`config.mk`:
```
export PLATFORM = ihp-sg13g2
export DESIGN_NAME = uart_num_asc_tx
export DESIGN_NICKNAME = d
export VERILOG_FILES = /design/src/rtl/uart_pkg.sv /design/src/rtl/bin2bcd_seq.sv /design/src/rtl/uart_num_asc_tx.sv
export SDC_FILE = /design/constraint.sdc
export NUM_CORES = 1
export LEC_CHECK = 0
export ABC_CLOCK_PERIOD_IN_PS = 4000
export BUFFER_PORTS_ARGS = -buffer_cell sg13g2_buf_2
export CAP_MARGIN = 20
export CELL_PAD_IN_SITES_DETAIL_PLACEMENT = 1
export CELL_PAD_IN_SITES_GLOBAL_PLACEMENT = 2
export CORE_ASPECT_RATIO = 1.5
export CORE_MARGIN = 17
export CORE_UTILIZATION = 25
export DETAILED_ROUTE_END_ITERATION = 10
export PLACE_DENSITY_LB_ADDON = 0.1
export SLEW_MARGIN = 20
export SYNTH_ARGS = -nofsm -noshare
export SYNTH_HDL_FRONTEND = slang
export SYNTH_SLANG_ARGS = --single-unit
export TNS_END_PERCENT = 1
```
`constraint.sdc`:
```
create_clock -name clk -period 4 [get_ports clk]
set_input_delay 0 -clock clk [delete_from_list [all_inputs] [get_ports clk]]
set_output_delay 0 -clock clk [all_outputs]
set_load 0.05 [all_outputs]
```
`src/rtl/uart_pkg.sv`:
```
// Shared constants, state encodings and the BCD adjust helper for the
// coordinate-to-ASCII transmit path.
package uart_pkg;

    localparam int NUM_DIGITS = 10;
    localparam int BCD_W      = 4 * NUM_DIGITS;

    localparam logic [7:0] ASC_0     = 8'h30;
    localparam logic [7:0] ASC_COMMA = 8'h2C;
    localparam logic [7:0] ASC_CR    = 8'h0D;
    localparam logic [7:0] ASC_LF    = 8'h0A;

    typedef enum logic [2:0] {
        ST_IDLE,
        ST_CONV,
        ST_SCAN,
        ST_EMIT,
        ST_WAIT,
        ST_DONE
    } tx_state_e;

    // Which kind of byte the emit pointer currently refers to.
    typedef enum logic [1:0] {
        PH_DIG,
        PH_SEP,
        PH_LF
    } emit_phase_e;

    // Double-dabble correction: every nibble >= 5 gets +3 before the shift.
    function automatic logic [BCD_W-1:0] bcd_add3(input logic [BCD_W-1:0] v);
        logic [BCD_W-1:0] r;
        r = v;
        for (int i = 0; i < NUM_DIGITS; i++) begin
            if (v[4*i +: 4] >= 4'd5) begin
                r[4*i +: 4] = v[4*i +: 4] + 4'd3;
            end
        end
        return r;
    endfunction

endpackage

```
`src/rtl/bin2bcd_seq.sv`:
```
// Sequential 32-bit binary to 10-digit BCD converter (double-dabble).
// A start pulse loads the operand; 32 shift cycles follow and done pulses
// on the 33rd cycle after start. bcd holds its value until the next start.
module bin2bcd_seq
    import uart_pkg::*;
(
    input  logic             clk,
    input  logic             rst,
    input  logic             start,
    input  logic [31:0]      bin,
    output logic [BCD_W-1:0] bcd,
    output logic             done
);

    logic [31:0]      sh_q,  sh_d;
    logic [BCD_W-1:0] bcd_q, bcd_d;
    logic [5:0]       cnt_q, cnt_d;
    logic             done_q, done_d;
    logic [BCD_W-1:0] adj;

    // Load on start (a new start always wins), otherwise adjust-then-shift while the counter runs.
    always_comb begin
        sh_d   = sh_q;
        bcd_d  = bcd_q;
        cnt_d  = cnt_q;
        done_d = 1'b0;
        adj    = bcd_add3(bcd_q);
        if (start) begin
            sh_d  = bin;
            bcd_d = '0;
            cnt_d = 6'd32;
        end else if (cnt_q != 6'd0) begin
            {bcd_d, sh_d} = {adj, sh_q} << 1;
            cnt_d         = cnt_q - 6'd1;
            if (cnt_q == 6'd1) begin
                done_d = 1'b1;
            end
        end
    end

    // Converter registers.
    always_ff @(posedge clk or posedge rst) begin
        if (rst) begin
            sh_q   <= '0;
            bcd_q  <= '0;
            cnt_q  <= '0;
            done_q <= 1'b0;
        end else begin
            sh_q   <= sh_d;
            bcd_q  <= bcd_d;
            cnt_q  <= cnt_d;
            done_q <= done_d;
        end
    end

    assign bcd  = bcd_q;
    assign done = done_q;

endmodule

```
`src/rtl/uart_num_asc_tx.sv`:
```
// Streams x,y,z as unsigned decimal ASCII ("x,y,z" CR LF, no leading zeros)
// into uarttx through its datain/wrsig/idle handshake.
//
// state | meaning
// IDLE  | waiting for start; coordinates latched on acceptance
// CONV  | bin2bcd_seq converting coordinate sel
// SCAN  | skipping leading zero digits, 9 down to 0
// EMIT  | waiting for tx_idle, then issuing one byte
// WAIT  | holdoff countdown, then waiting for tx_idle
// DONE  | one-cycle done pulse, back to IDLE
module uart_num_asc_tx
    import uart_pkg::*;
#(
    parameter int unsigned HOLDOFF  = 2,
    parameter bit          EOL_CRLF = 1'b1
) (
    input  logic        clk,
    input  logic        rst,
    input  logic        start,
    input  logic        clr,
    input  logic [31:0] x,
    input  logic [31:0] y,
    input  logic [31:0] z,
    output logic        busy,
    output logic        done,
    output logic [7:0]  tx_data,
    output logic        tx_wr,
    input  logic        tx_idle
);

    localparam int HOLD_W = (HOLDOFF < 1) ? 1 : $clog2(HOLDOFF + 1);
    localparam logic [HOLD_W-1:0] HOLD_INIT = HOLD_W'(HOLDOFF);

    tx_state_e         state_q, state_d;
    emit_phase_e       phase_q, phase_d;
    logic [31:0]       x_q, x_d, y_q, y_d, z_q, z_d;
    logic [1:0]        sel_q, sel_d, sel_nx;
    logic [3:0]        dig_q, dig_d;
    logic [HOLD_W-1:0] hold_q, hold_d;
    logic [7:0]        tx_data_q, tx_data_d;
    logic              tx_wr_q, tx_wr_d;
    logic              busy_q, busy_d;
    logic              done_q, done_d;

    logic              conv_start;
    logic [31:0]       conv_bin;
    logic [BCD_W-1:0]  conv_bcd;
    logic              conv_done;
    logic [3:0]        cur_digit;
    logic              scan_stop;
    logic              wait_over;
    logic              last_coord;
    logic [7:0]        emit_byte;
    logic [31:0]       next_coord;

    // Aborted conversions are simply discarded: each conversion begins with a
    // fresh load, so the converter never carries state from one run to the next.
    bin2bcd_seq u_bcd (
        .clk   (clk),
        .rst   (rst),
        .start (conv_start),
        .bin   (conv_bin),
        .bcd   (conv_bcd),
        .done  (conv_done)
    );

    // Shared decode used by both the next-state and output logic.
    always_comb begin
        cur_digit  = conv_bcd[{dig_q, 2'b00} +: 4];
        scan_stop  = (cur_digit != 4'd0) || (dig_q == 4'd0);
        wait_over  = (hold_q == '0) && tx_idle;
        last_coord = (sel_q == 2'd2);
        sel_nx     = sel_q + 2'd1;
        case (sel_nx)
            2'd0:    next_coord = x_q;
            2'd1:    next_coord = y_q;
            default: next_coord = z_q;
        endcase
        case (phase_q)
            PH_DIG:  emit_byte = ASC_0 + {4'b0000, cur_digit};
            PH_SEP:  emit_byte = !last_coord ? ASC_COMMA : (EOL_CRLF ? ASC_CR : ASC_LF);
            default: emit_byte = ASC_LF;
        endcase
    end

    // Next-state logic; clr forces IDLE from any state.
    always_comb begin
        state_d = state_q;
        if (clr) begin
            state_d = ST_IDLE;
        end else begin
            case (state_q)
                ST_IDLE: if (start) state_d = ST_CONV;
                ST_CONV: if (conv_done) state_d = ST_SCAN;
                ST_SCAN: if (scan_stop) state_d = ST_EMIT;
                ST_EMIT: if (tx_idle) state_d = ST_WAIT;
                ST_WAIT: begin
                    if (wait_over) begin
                        case (phase_q)
                            PH_DIG:  state_d = ST_EMIT;
                            PH_SEP:  state_d = !last_coord ? ST_CONV :
                                               (EOL_CRLF ? ST_EMIT : ST_DONE);
                            default: state_d = ST_DONE;
                        endcase
                    end
                end
                ST_DONE: state_d = ST_IDLE;
                default: state_d = ST_IDLE;
            endcase
        end
    end

    // Datapath and output register updates for each state.
    always_comb begin
        x_d        = x_q;
        y_d        = y_q;
        z_d        = z_q;
        sel_d      = sel_q;
        dig_d      = dig_q;
        phase_d    = phase_q;
        hold_d     = hold_q;
        tx_data_d  = tx_data_q;
        tx_wr_d    = 1'b0;
        busy_d     = busy_q;
        done_d     = 1'b0;
        conv_start = 1'b0;
        conv_bin   = next_coord;
        if (clr) begin
            busy_d = 1'b0;
        end else begin
            case (state_q)
                ST_IDLE: begin
                    if (start) begin
                        x_d        = x;
                        y_d        = y;
                        z_d        = z;
                        sel_d      = 2'd0;
                        busy_d     = 1'b1;
                        conv_start = 1'b1;
                        conv_bin   = x;
                    end
                end
                ST_CONV: begin
                    if (conv_done) begin
                        dig_d   = 4'd9;
                        phase_d = PH_DIG;
                    end
                end
                ST_SCAN: begin
                    if (!scan_stop) begin
                        dig_d = dig_q - 4'd1;
                    end
                end
                ST_EMIT: begin
                    if (tx_idle) begin
                        tx_wr_d   = 1'b1;
                        tx_data_d = emit_byte;
                        hold_d    = HOLD_INIT;
                    end
                end
                ST_WAIT: begin
                    if (hold_q != '0) begin
                        hold_d = hold_q - HOLD_W'(1);
                    end else if (tx_idle) begin
                        case (phase_q)
                            PH_DIG: begin
                                if (dig_q != 4'd0) dig_d   = dig_q - 4'd1;
                                else               phase_d = PH_SEP;
                            end
                            PH_SEP: begin
                                if (!last_coord) begin
                                    sel_d      = sel_nx;
                                    conv_start = 1'b1;
                                end else if (EOL_CRLF) begin
                                    phase_d = PH_LF;
                                end else begin
                                    done_d = 1'b1;
                                    busy_d = 1'b0;
                                end
                            end
                            default: begin
                                done_d = 1'b1;
                                busy_d = 1'b0;
                            end
                        endcase
                    end
                end
                default: ;
            endcase
        end
    end

    // State and output registers.
    always_ff @(posedge clk or posedge rst) begin
        if (rst) begin
            state_q   <= ST_IDLE;
            phase_q   <= PH_DIG;
            x_q       <= '0;
            y_q       <= '0;
            z_q       <= '0;
            sel_q     <= '0;
            dig_q     <= '0;
            hold_q    <= '0;
            tx_data_q <= 8'h00;
            tx_wr_q   <= 1'b0;
            busy_q    <= 1'b0;
            done_q    <= 1'b0;
        end else begin
            state_q   <= state_d;
            phase_q   <= phase_d;
            x_q       <= x_d;
            y_q       <= y_d;
            z_q       <= z_d;
            sel_q     <= sel_d;
            dig_q     <= dig_d;
            hold_q    <= hold_d;
            tx_data_q <= tx_data_d;
            tx_wr_q   <= tx_wr_d;
            busy_q    <= busy_d;
            done_q    <= done_d;
        end
    end

    assign busy    = busy_q;
    assign done    = done_q;
    assign tx_data = tx_data_q;
    assign tx_wr   = tx_wr_q;

endmodule

```
; ---- Word-level counts from Yosys, hierarchy flattened
; Cells that the tools add are included.
[totals]
ff_bits = 199
input_bits = 101
[op_classes]
n_addsub = 15
order_cmp = 10
eq_ne = 30
shifts = 1
n_mux = 78
n_bitwise = 1
reduce_logical = 26
[ops]
columns = operator, count
row1 = 32-bit two-way mux, 5
row2 = 40-bit two-way mux, 2
row3 = 32-bit case mux with 2 select lines, 1
row4 = 4-bit two-way mux, 15
row5 = 4-bit by 3-bit greater-or-equal comparator with 1-bit output (second input constant), 10
row6 = 40-bit by 7-bit variable part select with 4-bit output, 1
row7 = 4-bit by 2-bit adder with 4-bit output (second input constant), 9
row8 = 3-bit inequality test (second input constant), 9
row9 = 2-bit two-way mux, 13
row10 = 1-bit two-way mux, 22
row11 = 3-bit two-way mux, 7
row12 = 6-bit two-way mux, 3
row13 = 2-bit inequality test (second input constant), 8
row14 = 2-bit case mux with 2 select lines, 4
row15 = 8-bit AND reduction, 2
row16 = 3-bit case mux with 5 select lines, 1
row17 = 7-bit case mux with 2 select lines, 1
row18 = 4-bit case mux with 3 select lines, 1
row19 = 5-bit AND reduction, 2
row20 = 2-bit nonzero test, 5
row21 = 4-bit nonzero test, 2
row22 = 6-bit by 4-bit adder with 7-bit output (first input constant), 1
row23 = 7-bit AND reduction, 1
row24 = 3-bit by 2-bit == test with 1-bit output (second input constant), 2
row25 = 26 further kinds, 34

; ---- Depth between registers and ports, before layout
; Gate-level depths: netlist (run 1).
[depth]
word_depth = 8
ltp_mapped = 11
mapped_depth_nobuf = 7

; ---- Hierarchy
; From an unflattened synthesis (run 1), not the netlist that was laid out.
[unflattened]
hier_cells = 1078
hier_area_um2 = 19113.8
[by_module_without_submodules]
columns = mod, instances, cells_each, area_each_um2, seq_area_each_um2
row1 = uart_num_asc_tx, 1, 616, 11422.6, 5780.7
row2 = bin2bcd_seq, 1, 462, 7691.2, 3870.1

; ---- Least setup slack after synthesis (run 1)
; Ideal clock, no wire load.
[synth_path]
path_kind = register to register
startpoint = register dig_q[2]
endpoint = register dig_q[0]
t_arrival_ps = 1376
slack_ps = 2502
stages_incl_launch_ff = 10
n_path_buf = 2
cell_sequence = dfrbpq_1 buf_16 mux2_1 mux4_1 a22oi_1 nand4_1 or2_1 buf_4 a21oi_2 mux2_1
[synth_between]
elab_chain_len = 5
word_cells_on_any_way = 8
classes_between = eq/ne (2) / shift (1) / reduce/logical (5)
[synth_lines]
columns = item, line_no
row1 = "start, declared", uart_num_asc_tx.sv:38  ; logic [3:0] dig_q, dig_d;
row2 = "start signal, assigned", uart_num_asc_tx.sv:215  ; dig_q <= dig_d;
row3 = 40-bit by 7-bit variable part select with 4-bit output, uart_num_asc_tx.sv:69  ; cur_digit = conv_bcd[{dig_q, 2'b00} +: 4];
row4 = 4-bit nonzero test, uart_num_asc_tx.sv:70  ; scan_stop = (cur_digit != 4'd0) || (dig_q == 4'd0);
row5 = 1-bit logical OR, uart_num_asc_tx.sv:70
row6 = 2-bit inequality test (no source line), n/a
row7 = 8-bit AND reduction (no source line) *, n/a
; Every way passes the cells marked *; elsewhere a longest branch is shown, timed or not.
; A chain may end at the register's enable or synchronous reset.

; ---- Final worst setup path (run 1)
; Same ends and word-level chain as after synthesis.

==> impl_metrics.yaml, run 1 <==
sta:
  finalHoldViolations: 0
  max_freq_mhz: 462
  hold_ws_ns: 0.141
  final_max_slew_viol_count: 0
  tns_ns: 0
  fin_crit_ns: 2.16
  finalSetupViolations: 0
  period_share: 0.541
  relSlewSlack: 0.830
  tightest_slew_ns: 0.425
  fin_skew_ns: 0.00830
  fanout_violations: 1
  rsz0062_at_grt: "no"
critical_path:
  crit_chain: "buf_1, buf_1, mux2_1, mux4_1, a22oi_1, nand4_1, or2_1, a21oi_2, mux2_1"
  crit_fanout: 8
  r2r_cells: 9
  crit_path_start: "dig_q[2]$_DFFE_PP0P_"
  r2r_end: "dig_q[0]$_DFFE_PP0P_"
  ff2ff_setup_slack_ns: 1.84
  worst-setup-path-type: "reg2reg"
  cpPeakStageDelay_ns: 0.29
  critPathLaunchType: "flop"
  reg2reg_from: "dig_q[2]$_DFFE_PP0P_"
  cp.required_ns: 4.18
  cp-end-kind: "flop"
  crit_end: "dig_q[0]$_DFFE_PP0P_"
  cp_data_arrival_time_ns: 2.34
  cp_slowest_cell: "dfrbpq_1"
clock_network:
  root_buffer: "buf_16"
  cts_tree: "done"
  cts.sinks: 197
  clkTransAtPathRegs_ns: 0.02
  clk_path_buf_depth: 3
  insertion_delay_ns: 0.30
  cts_max_level: 5
  tritoncts.num_buffers: 49
detailed_routing:
  routed_via_density: 6.09
  via_count: 8745
  postRouteAntennaNets: 0
  wl_metal3_microns: 20700
  wl_metal4_microns: 127
  drc_errors: 0
  drt_iter0_markers: 289
  avgRoutedWirePerCell_microns: 32.1
  drt-total-wl_microns: 46200
  wl_metal2_microns: 25300
  first_pass_iters: 6
synth:
  ys_seq_elements: 197
  synth_cells: 1164
  ys_warn_count: 1
  ys_types: 34
  synth_area_sq_um: 19700
  synth_seq_area_share: 0.491
  synth_ff_type: "dfrbpq_1"
  syn-mean-instance-area_sq_um: 16.9
die:
  core_area_sq_um: 77700
  die_area_sq_um: 99300
  fp.dieH_microns: 377
  ios: 112
  num_tap_cells: 0
  die-width_microns: 263
  std_cell_rows: 90
  initial_core_util: 0.253
power_and_ir_drop:
  peakVddDrop_mv: 10.3
  power_leakage_uw: 3.41
  powerDensity_nw_per_um2: 368
  p_total_uw: 8920
worst_hold_path:
  hp-class: "in2async"
final_layout:
  final_cell_mix: "dfrbpq_1, o21ai_1, mux2_1"
  antenna_cells: 0
  drive_gt1_frac: 0.113
  final_area_sq_um: 24200
  syn2layout_area_growth_pct: 23.2
  nNetsFinal: 1535
  fin_cells: 1437
  fillCellCount: 5436
  layout_commonest_cell: "dfrbpq_1"
placed_design:
  globalplace.congestion: 0.512
  dp.final_hpwl_microns: 35700
  port_buffers: 109
  place_inst: 1283
  postPlaceCellArea_sq_um: 20300
global_route:
  grt_pass1_wl_microns: 71600
  grt_start_max_net_pins: 17
  grt-ovfl-total: 0
  antenna_found_initial: 0
  first_global_vias: 10049
  track_usage: 0.0625
status:
  violations: "fanout limit"
  status: "finished, violations left"
run:
  max_cap_viol_count: 0
## through the flow
| stage | utilization | setup WS, ns |
|---|---|---|
| 2_1_floorplan | - | 0.452 |
| 3_3_place_gp | 0.262 | 1.87 |
| 3_5_place_dp | 0.262 | 1.81 |
| 4_1_cts | 0.312 | 1.79 |
| 5_1_grt | 0.312 | 1.63 |
| 6_report | 0.312 | 1.84 |
## where the power goes
group          internal, uW  switching (uW)
clock network          1780             739
registers              3870             471
logic                  1080             975
total                  6730            2180
## worst max-delay path, delay by kind of cell, from the launching register on
kind,cells,cell delay (ns)
mux,3,0.60
buf+inv,2,0.50
simple gates,2,0.40
flops,1,0.29
compound gates,2,0.25
## cell type report
| cell class | instances | area, sq um | area share |
|---|---|---|---|
| Tie cell | 2 | 14.5 | 0.000599 |
| Inverter | 50 | 272 | 0.0112 |
| Clock buffer | 49 | 2220 | 0.0918 |
| Multi-Input combinational cell | 792 | 8450 | 0.349 |
| Clock inverter | 5 | 27.2 | 0.00112 |
| Sequential cell | 197 | 9650 | 0.398 |
| Timing Repair Buffer | 342 | 3590 | 0.148 |
## Yosys cell counts (9+ instances only)
cell / n / area, sq um
nand2_1: 119 / 864
nand2b_1: 22 / 200
mux2_1: 138 / 2500
a221oi_1: 17 / 247
nor2_1: 103 / 748
xnor2_1: 10 / 145
buf_2: 49 / 445
o21ai_1: 143 / 1300
buf_1: 53 / 385
a21oi_1: 100 / 907
or2_1: 9 / 81.6
a22oi_1: 18 / 195
buf_4: 12 / 174
dfrbpq_1: 197 / 9650
and2_1: 12 / 109
nor2b_1: 13 / 118
inv_1: 50 / 272
nor3_1: 28 / 254
nand3_1: 27 / 245
## layer usage
metal | GRT usage | vias to the layer above | share of wire
Metal5 | 0 | - | 0
Metal4 | 0 | 0 | 0.0028
Metal3 | 0.101 | 22 | 0.45
Metal2 | 0.154 | 4054 | 0.55
Metal1 | - | 4669 | -
## worst min-delay path by stage
stage	end	startpoint	slack [ns]
after floorplan	u_bcd.sh_q[16]$_DFFE_PP0P_	x[16]	0.11
after global placement	x_q[29]$_DFFE_PP0P_	x[29]	0.19
after detailed placement	x_q[29]$_DFFE_PP0P_	x[29]	0.19
after CTS	y_q[22]$_DFFE_PP0P_	rst	0.08
after global routing	y_q[22]$_DFFE_PP0P_	rst	0.14
final	y_q[24]$_DFFE_PP0P_	rst	0.14
## cells by family (layout without fill, tap and decap cells)
family,count (synthesis),in the layout,share of synthesized area
and+or+nand+nor,355,355,0.147
AOI/OAI and AO/OA,282,282,0.137
DFF,197,197,0.491
buffers and inverters,174,446,0.0791
muxes,144,144,0.137
xor gates and xnor gates,11,11,0.00812
other,1,2,0.000369
## flip-flops by register name, summed over array words and instances, names as in the netlist
register / cells
done: 1
phase_q: 2
u_bcd.sh_q: 32
x_q: 32
state_q: 3
u_bcd.cnt_q: 6
hold_q: 2
sel_q: 2
busy: 1
dig_q: 4
y_q: 32
z_q: 32
tx_data: 6
u_bcd.done: 1
u_bcd.bcd: 40
tx_wr: 1
## repair_timing
| item | CTS | global route |
|---|---|---|
| hold buffers | 100 | 0 |
| setup buffers | 0 | 0 |
| resized for setup | 0 | 0 |
| endpoints found under the hold margin | 124 | 0 |
No activity file was read; power rests on OpenSTA's default activity.
==> inputs of run 2 (changes only) <==
Settings changed: ABC_AREA set to 1, ABC_CLOCK_PERIOD_IN_PS 4000 to 2000.
Clock period 4 ns to 2 ns, I/O delays scaled along.
==> run 2 against run 1 <==
Against the previous run: the run still ends with fanout limit unresolved; cell count rose by 1.5%; routed wire length down 1.1%; fmax is 29% higher; setup slack worse by 1.5 ns; sequential power increased by 100%; global-route usage rose by 0.39 points; clock skew fell by 0.0047 ns; critical path type unchanged; highest routed layer is now Metal5.
==> impl_metrics.yaml, run 2 <==
synth:
  synthTopCellsByCount: "dfrbpq_1, nand2_1, o21ai_1, inv_1, nor2_1"
  synth_ff_type: "dfrbpq_1"
  ys_types: 32
  synth_largest_type_area_fraction: 0.529
  ys_top_cells_by_area: "dfrbpq_1, o21ai_1, nand2_1"
  syn-mean-instance-area_sq_um: 16.1
  ys_warn_count: 1
  yosysTopAreaCell: "dfrbpq_1"
  yosysMostFrequentCell: "dfrbpq_1"
  ys_seq_elements: 197
  synth_cells: 1135
  synth_area_sq_um: 18300
  synth_seq_area_share: 0.529
clock_network:
  root_buffer: "buf_16"
  ctsResizeCount: 0
  tritoncts.num_buffers: 49
  clk_path_buf_depth: 3
  cts_setup_buffers: 0
  insertion_delay_ns: 0.29
  cts.sinks: 197
  clkTransAtPathRegs_ns: 0.02
  cts_tree: "done"
  cts_max_level: 5
sta:
  final_max_slew_viol_count: 0
  max_freq_mhz: 596
  finalSetupViolations: 0
  relSlewSlack: 0.869
  finalHoldViolations: 0
  fanout_violations: 1
  fin_skew_ns: 0.00362
  post-route-worst-setup-slack_ns: 0.322
  fin_crit_ns: 1.68
  hold_ws_ns: 0.247
  tightest_slew_ns: 0.328
  rsz0062_at_grt: "no"
  period_share: 0.839
  tns_ns: 0
critical_path:
  cp-end-kind: "flop"
  cp_data_arrival_time_ns: 1.85
  crit_fanout: 8
  cp_slowest_cell: "buf_1"
  critical_path.top_delay_family: "buffers and inverters"
  cp_common_cell: "o21ai_1"
  cpPeakStageDelay_ns: 0.25
  cp.required_ns: 2.17
  crit_chain: "nor2_2, inv_1, nor3_2, inv_1, nor2_1, buf_2, buf_1, buf_1, o21ai_1, o21ai_1, o21ai_1"
  cp_num_buf_inv: 5
  critPathLaunchType: "flop"
  worst-setup-path-type: "reg2reg"
placed_design:
  globalplace.congestion: 0.504
  port_buffers: 109
  postPlaceCellArea_sq_um: 19400
  dp.final_hpwl_microns: 36000
  place_inst: 1303
  pre_cts_slack_ns: 0.282
final_layout:
  regArea_sq_um: 9650
  multi_input_area_sq_um: 6970
  fin_cells: 1458
  fillCellCount: 5123
  syn2layout_area_growth_pct: 27.4
  final_area_sq_um: 23300
  nNetsFinal: 1556
  largest_reg_flops: 40
  drive_gt1_frac: 0.135
  layout_commonest_cell: "dfrbpq_1"
  antenna_cells: 0
  final_cell_mix: "dfrbpq_1, nand2_1, o21ai_1"
detailed_routing:
  drt_iter0_markers: 308
  first_pass_iters: 4
  routed_via_density: 5.90
  postRouteAntennaNets: 0
  drt-total-wl_microns: 45700
  drc_errors: 0
  via_count: 8608
  avgRoutedWirePerCell_microns: 31.3
status:
  violations: "fanout limit"
  status: "finished, violations left"
power_and_ir_drop:
  power_leakage_uw: 3.12
  powerDensity_nw_per_um2: 774
  peakVddDrop_mv: 25.2
die:
  num_tap_cells: 0
  ios: 112
  core_area_sq_um: 72500
  std_cell_rows: 87
  fp.dieH_microns: 365
  die-width_microns: 255
  die_area_sq_um: 92900
  initial_core_util: 0.252
worst_hold_path:
  hp-class: "in2reg"
global_route:
  first_global_vias: 9752
  grt_start_max_net_pins: 17
  grt-ovfl-total: 0
  grt_pass1_wl_microns: 70200
  antenna_found_initial: 0
  track_usage: 0.0664
run:
  max_cap_viol_count: 0
## run 2: cell count changes after synthesis, moves of 12 or more
cell and change:
mux2_1 -92, nand2_1 +68, inv_1 +67, a21oi_1 -35, o21ai_1 +34, buf_1 -33
buf_2 -25, nand2b_1 -15, nor3_1 -12
## run 2: metal layers
layer,global-route usage,wire length [microns],vias to the layer above
Metal5,0,6,-
Metal4,0,149,2
Metal3,0.102,19300,28
Metal2,0.171,26200,4018
Metal1,-,-,4560
## run 2: power by group
group | switching, uW | internal [uW]
combinational | 2370 | 1810
clock | 1450 | 3560
sequential | 841 | 7960
## run 2: per-stage QoR
stage                     utilization  power (uW)
final                           0.321       18000
after global routing            0.321       19000
after CTS                       0.321       18200
after detailed placement        0.267       13000
after global placement          0.267       13000
after floorplan                     -       11700
## run 2: final cells by class
class | instances | area share
multi-input cells | 738 | 0.300
inverters | 130 | 0.0329
repair buffers | 337 | 0.155
clock inverters | 5 | 0.00117
tie cells | 2 | 0.000624
flip-flops and latches | 197 | 0.415
clock buffers | 49 | 0.0956
## run 2: worst register-to-register path: stages (launching register included)
cell	delay [ns]
dfrbpq_1	0.20
nor2_2	0.08
inv_1	0.06
nor3_2	0.11
inv_1	0.08
nor2_1	0.14
buf_2	0.18
buf_1	0.21
buf_1	0.25
o21ai_1	0.13
o21ai_1	0.06
o21ai_1	0.06
## run 2: repair_timing
action,in CTS,in global routing
endpoints found under the setup margin,0,0
endpoints found under the hold margin,107,0
hold buffers,101,0
## run 2: path summary, 6_finish.rpt
kind / startpoint / endpoint / slack [ns] / depth (start not counted)
worst min-delay path: z[17] / z_q[17]$_DFFE_PP0P_ / 0.25 / 4
worst max-delay path: u_bcd.cnt_q[0]$_DFFE_PP0P_ / u_bcd.sh_q[26]$_DFFE_PP0P_ / 0.32 / 11
worst min register to register: tx_data[0]$_DFFE_PP0P_ / tx_data[0]$_DFFE_PP0P_ / 0.28 / 2
min in group asynchronous: rst / y_q[19]$_DFFE_PP0P_ / 0.39 / 3
max in group asynchronous: rst / state_q[0]$_DFFE_PP0P_ / 0.97 / 7
worst max register to register: u_bcd.cnt_q[0]$_DFFE_PP0P_ / u_bcd.sh_q[26]$_DFFE_PP0P_ / 0.32 / 11
## run 2: kinds of logic (layout without fill, tap and decap cells)
logic type	count (synthesis)	count (layout)	synth area share
DFF	197	197	0.529
other	1	2	0.000398
AOI/OAI and AO/OA	300	300	0.160
buffers and inverters	199	521	0.0891
and+or+nand+nor	375	375	0.163
xor gates and xnor gates	17	17	0.0135
muxes	46	46	0.0457
==> inputs of run 3 (changes only) <==
Settings changed: ABC_CLOCK_PERIOD_IN_PS 2000 to 1500.
Clock period 2 ns to 1.5 ns, I/O delays scaled along.
==> run 3 against run 2 <==
Against the previous run: the run still ends with fanout limit unresolved; clock skew up 0.018 ns; sequential cell count unchanged; routed wire length up 1.3%; worst hold slack worse by 0.16 ns; first-iteration DRC count up 6.2%; cell area up 3.9%.
==> impl_metrics.yaml, run 3 (synthesis gave the netlist of run 2 again) <==
power_and_ir_drop:
  powerDensity_nw_per_um2: 1020
  peakVddDrop_mv: 13.0
  power_leakage_uw: 3.09
global_route:
  antenna_found_initial: 0
  first_global_vias: 9911
  grt_pass1_wl_microns: 70300
  grt_start_max_net_pins: 17
  grt-ovfl-total: 0
  track_usage: 0.0667
final_layout:
  largest_reg_flops: 40
  fin_util: 0.333
  antenna_cells: 0
  drive_gt1_frac: 0.190
  syn2layout_area_growth_pct: 32.4
  layout_commonest_cell: "dfrbpq_1"
  final_cell_mix: "dfrbpq_1, nand2_1, o21ai_1"
  nNetsFinal: 1610
clock_network:
  cts.sinks: 197
  cts_max_level: 5
  clkTransAtPathRegs_ns: 0.02
  root_buffer: "buf_16"
  insertion_delay_ns: 0.31
  tritoncts.num_buffers: 49
  clk_path_buf_depth: 3
  cts_tree: "done"
detailed_routing:
  avgRoutedWirePerCell_microns: 30.6
  drt_iter0_markers: 327
  routed_via_density: 5.81
  postRouteAntennaNets: 0
  drc_errors: 0
  via_count: 8781
  first_pass_iters: 4
  drt-total-wl_microns: 46300
sta:
  relSlewSlack: 0.877
  tightest_slew_ns: 0.308
  fin_skew_ns: 0.0214
  finalHoldViolations: 0
  period_share: 0.923
  rsz0062_at_grt: "yes"
  fin_crit_ns: 1.38
  final_max_slew_viol_count: 0
  fanout_violations: 1
  max_freq_mhz: 722
  post-route-worst-setup-slack_ns: 0.115
  finalSetupViolations: 0
critical_path:
  cp.required_ns: 1.67
  cp_num_buf_inv: 4
  reg2reg_from: "state_q[0]$_DFFE_PP0P_"
  worst-setup-path-type: "reg2reg"
  cpPeakStageDelay_ns: 0.19
  critical_path.top_delay_family: "buffers and inverters"
  crit_path_start: "state_q[0]$_DFFE_PP0P_"
  crit_chain: "nor2_1, nand3_1, nor2b_2, buf_8, buf_2, buf_4, buf_2, nand2_1, o21ai_1, o21ai_1, o21ai_1"
  cp_data_arrival_time_ns: 1.56
  cp_common_cell: "o21ai_1"
  critPathLaunchType: "flop"
  cp-end-kind: "flop"
  crit_fanout: 8
  cp_slowest_cell: "dfrbpq_2"
placed_design:
  port_buffers: 109
  pre_cts_slack_ns: -0.000933
  dp.final_hpwl_microns: 36800
  globalplace.congestion: 0.511
die:
  initial_core_util: 0.252
  std_cell_rows: 87
  die-width_microns: 255
  die_area_sq_um: 92900
  num_tap_cells: 0
  ios: 112
  fp.dieH_microns: 365
  core_area_sq_um: 72500
status:
  status: "finished, violations left"
  violations: "fanout limit"
worst_hold_path:
  hp-class: "in2async"
run:
  max_cap_viol_count: 0
run 3: cell types whose count changed in the layout (fill, tap and decap cells not counted), moves of 3 or more:
| cell | delta |
|---|---|
| dfrbpq_1 | -3 |
| buf_4 | +17 |
| buf_8 | +12 |
| nor2_2 | +13 |
| nor3_2 | +4 |
| nor2_1 | -13 |
| buf_2 | +35 |
| nor3_1 | -4 |
| dfrbpq_2 | +3 |
| nand2_1 | -3 |
| buf_1 | -10 |
| nand2_2 | +3 |
run 3: worst reg2reg max path, stage by stage, from the launching register on:
cell and delay [ns]:
dfrbpq_2 0.19, nor2_1 0.09, nand3_1 0.13, nor2b_2 0.09, buf_8 0.11, buf_2 0.12, buf_4 0.13, buf_2 0.11
nand2_1 0.08, o21ai_1 0.06, o21ai_1 0.10, o21ai_1 0.05
run 3: repair_timing:
action	CTS	global route
hold buffers	100	0
endpoints found under the setup margin	2	87
gates resized for setup	2	50
pin swaps	0	7
setup buffers	0	4
endpoints found under the hold margin	106	0
run 3: area by class of cell:
type / count / area (sq um)
clock buffer: 49 / 2220
timing repair buffer: 391 / 4410
tie: 2 / 14.5
fill: 5053 / 48300
clock inverter: 5 / 27.2
multi-input combinational: 738 / 7060
inverter: 130 / 771
sequential: 197 / 9660
run 3: per-stage QoR:
step | cells | cell area, sq um | hold WS (ns) | setup TNS (ns) | power, uW
2_1_floorplan | 1136 | 18300 | 0.0994 | 0 | 15600
3_3_place_gp | 1355 | 20100 | 0.170 | 0 | 17700
3_5_place_dp | 1355 | 20100 | 0.172 | -0.000933 | 17800
4_1_cts | 1509 | 24000 | 0.0377 | 0 | 24700
5_1_grt | 1512 | 24200 | 0.00209 | -0.436 | 25900
6_report | 1512 | 24200 | 0.0847 | 0 | 24500
run 3: report_power, final:
| group | switching (uW) | total, uW | internal, uW |
|---|---|---|---|
| clock network | 1950 | 6690 | 4740 |
| logic | 3330 | 6140 | 2810 |
| registers | 1080 | 11700 | 10600 |
| total | 6360 | 24500 | 18200 |
run 3: path summary, 6_finish.rpt:
check	endpoint	slack, ns	cells past startpoint
min in group clk	z_q[29]$_DFFE_PP0P_	0.23	4
setup / recovery	u_bcd.sh_q[23]$_DFFE_PP0P_	0.12	11
setup reg to reg	u_bcd.sh_q[23]$_DFFE_PP0P_	0.12	11
max in group asynchronous	u_bcd.sh_q[17]$_DFFE_PP0P_	0.97	5
hold reg to reg	tx_data[5]$_DFFE_PP0P_	0.29	2
hold / removal	y_q[28]$_DFFE_PP0P_	0.08	3
run 3: routing by layer:
metal / routed length [microns] / global-route usage / vias to the layer above
Metal5: 0 / 0 / -
Metal4: 416 / 0 / 0
Metal3: 19200 / 0.101 / 55
Metal2: 26700 / 0.173 / 4056
Metal1: - / - / 4670
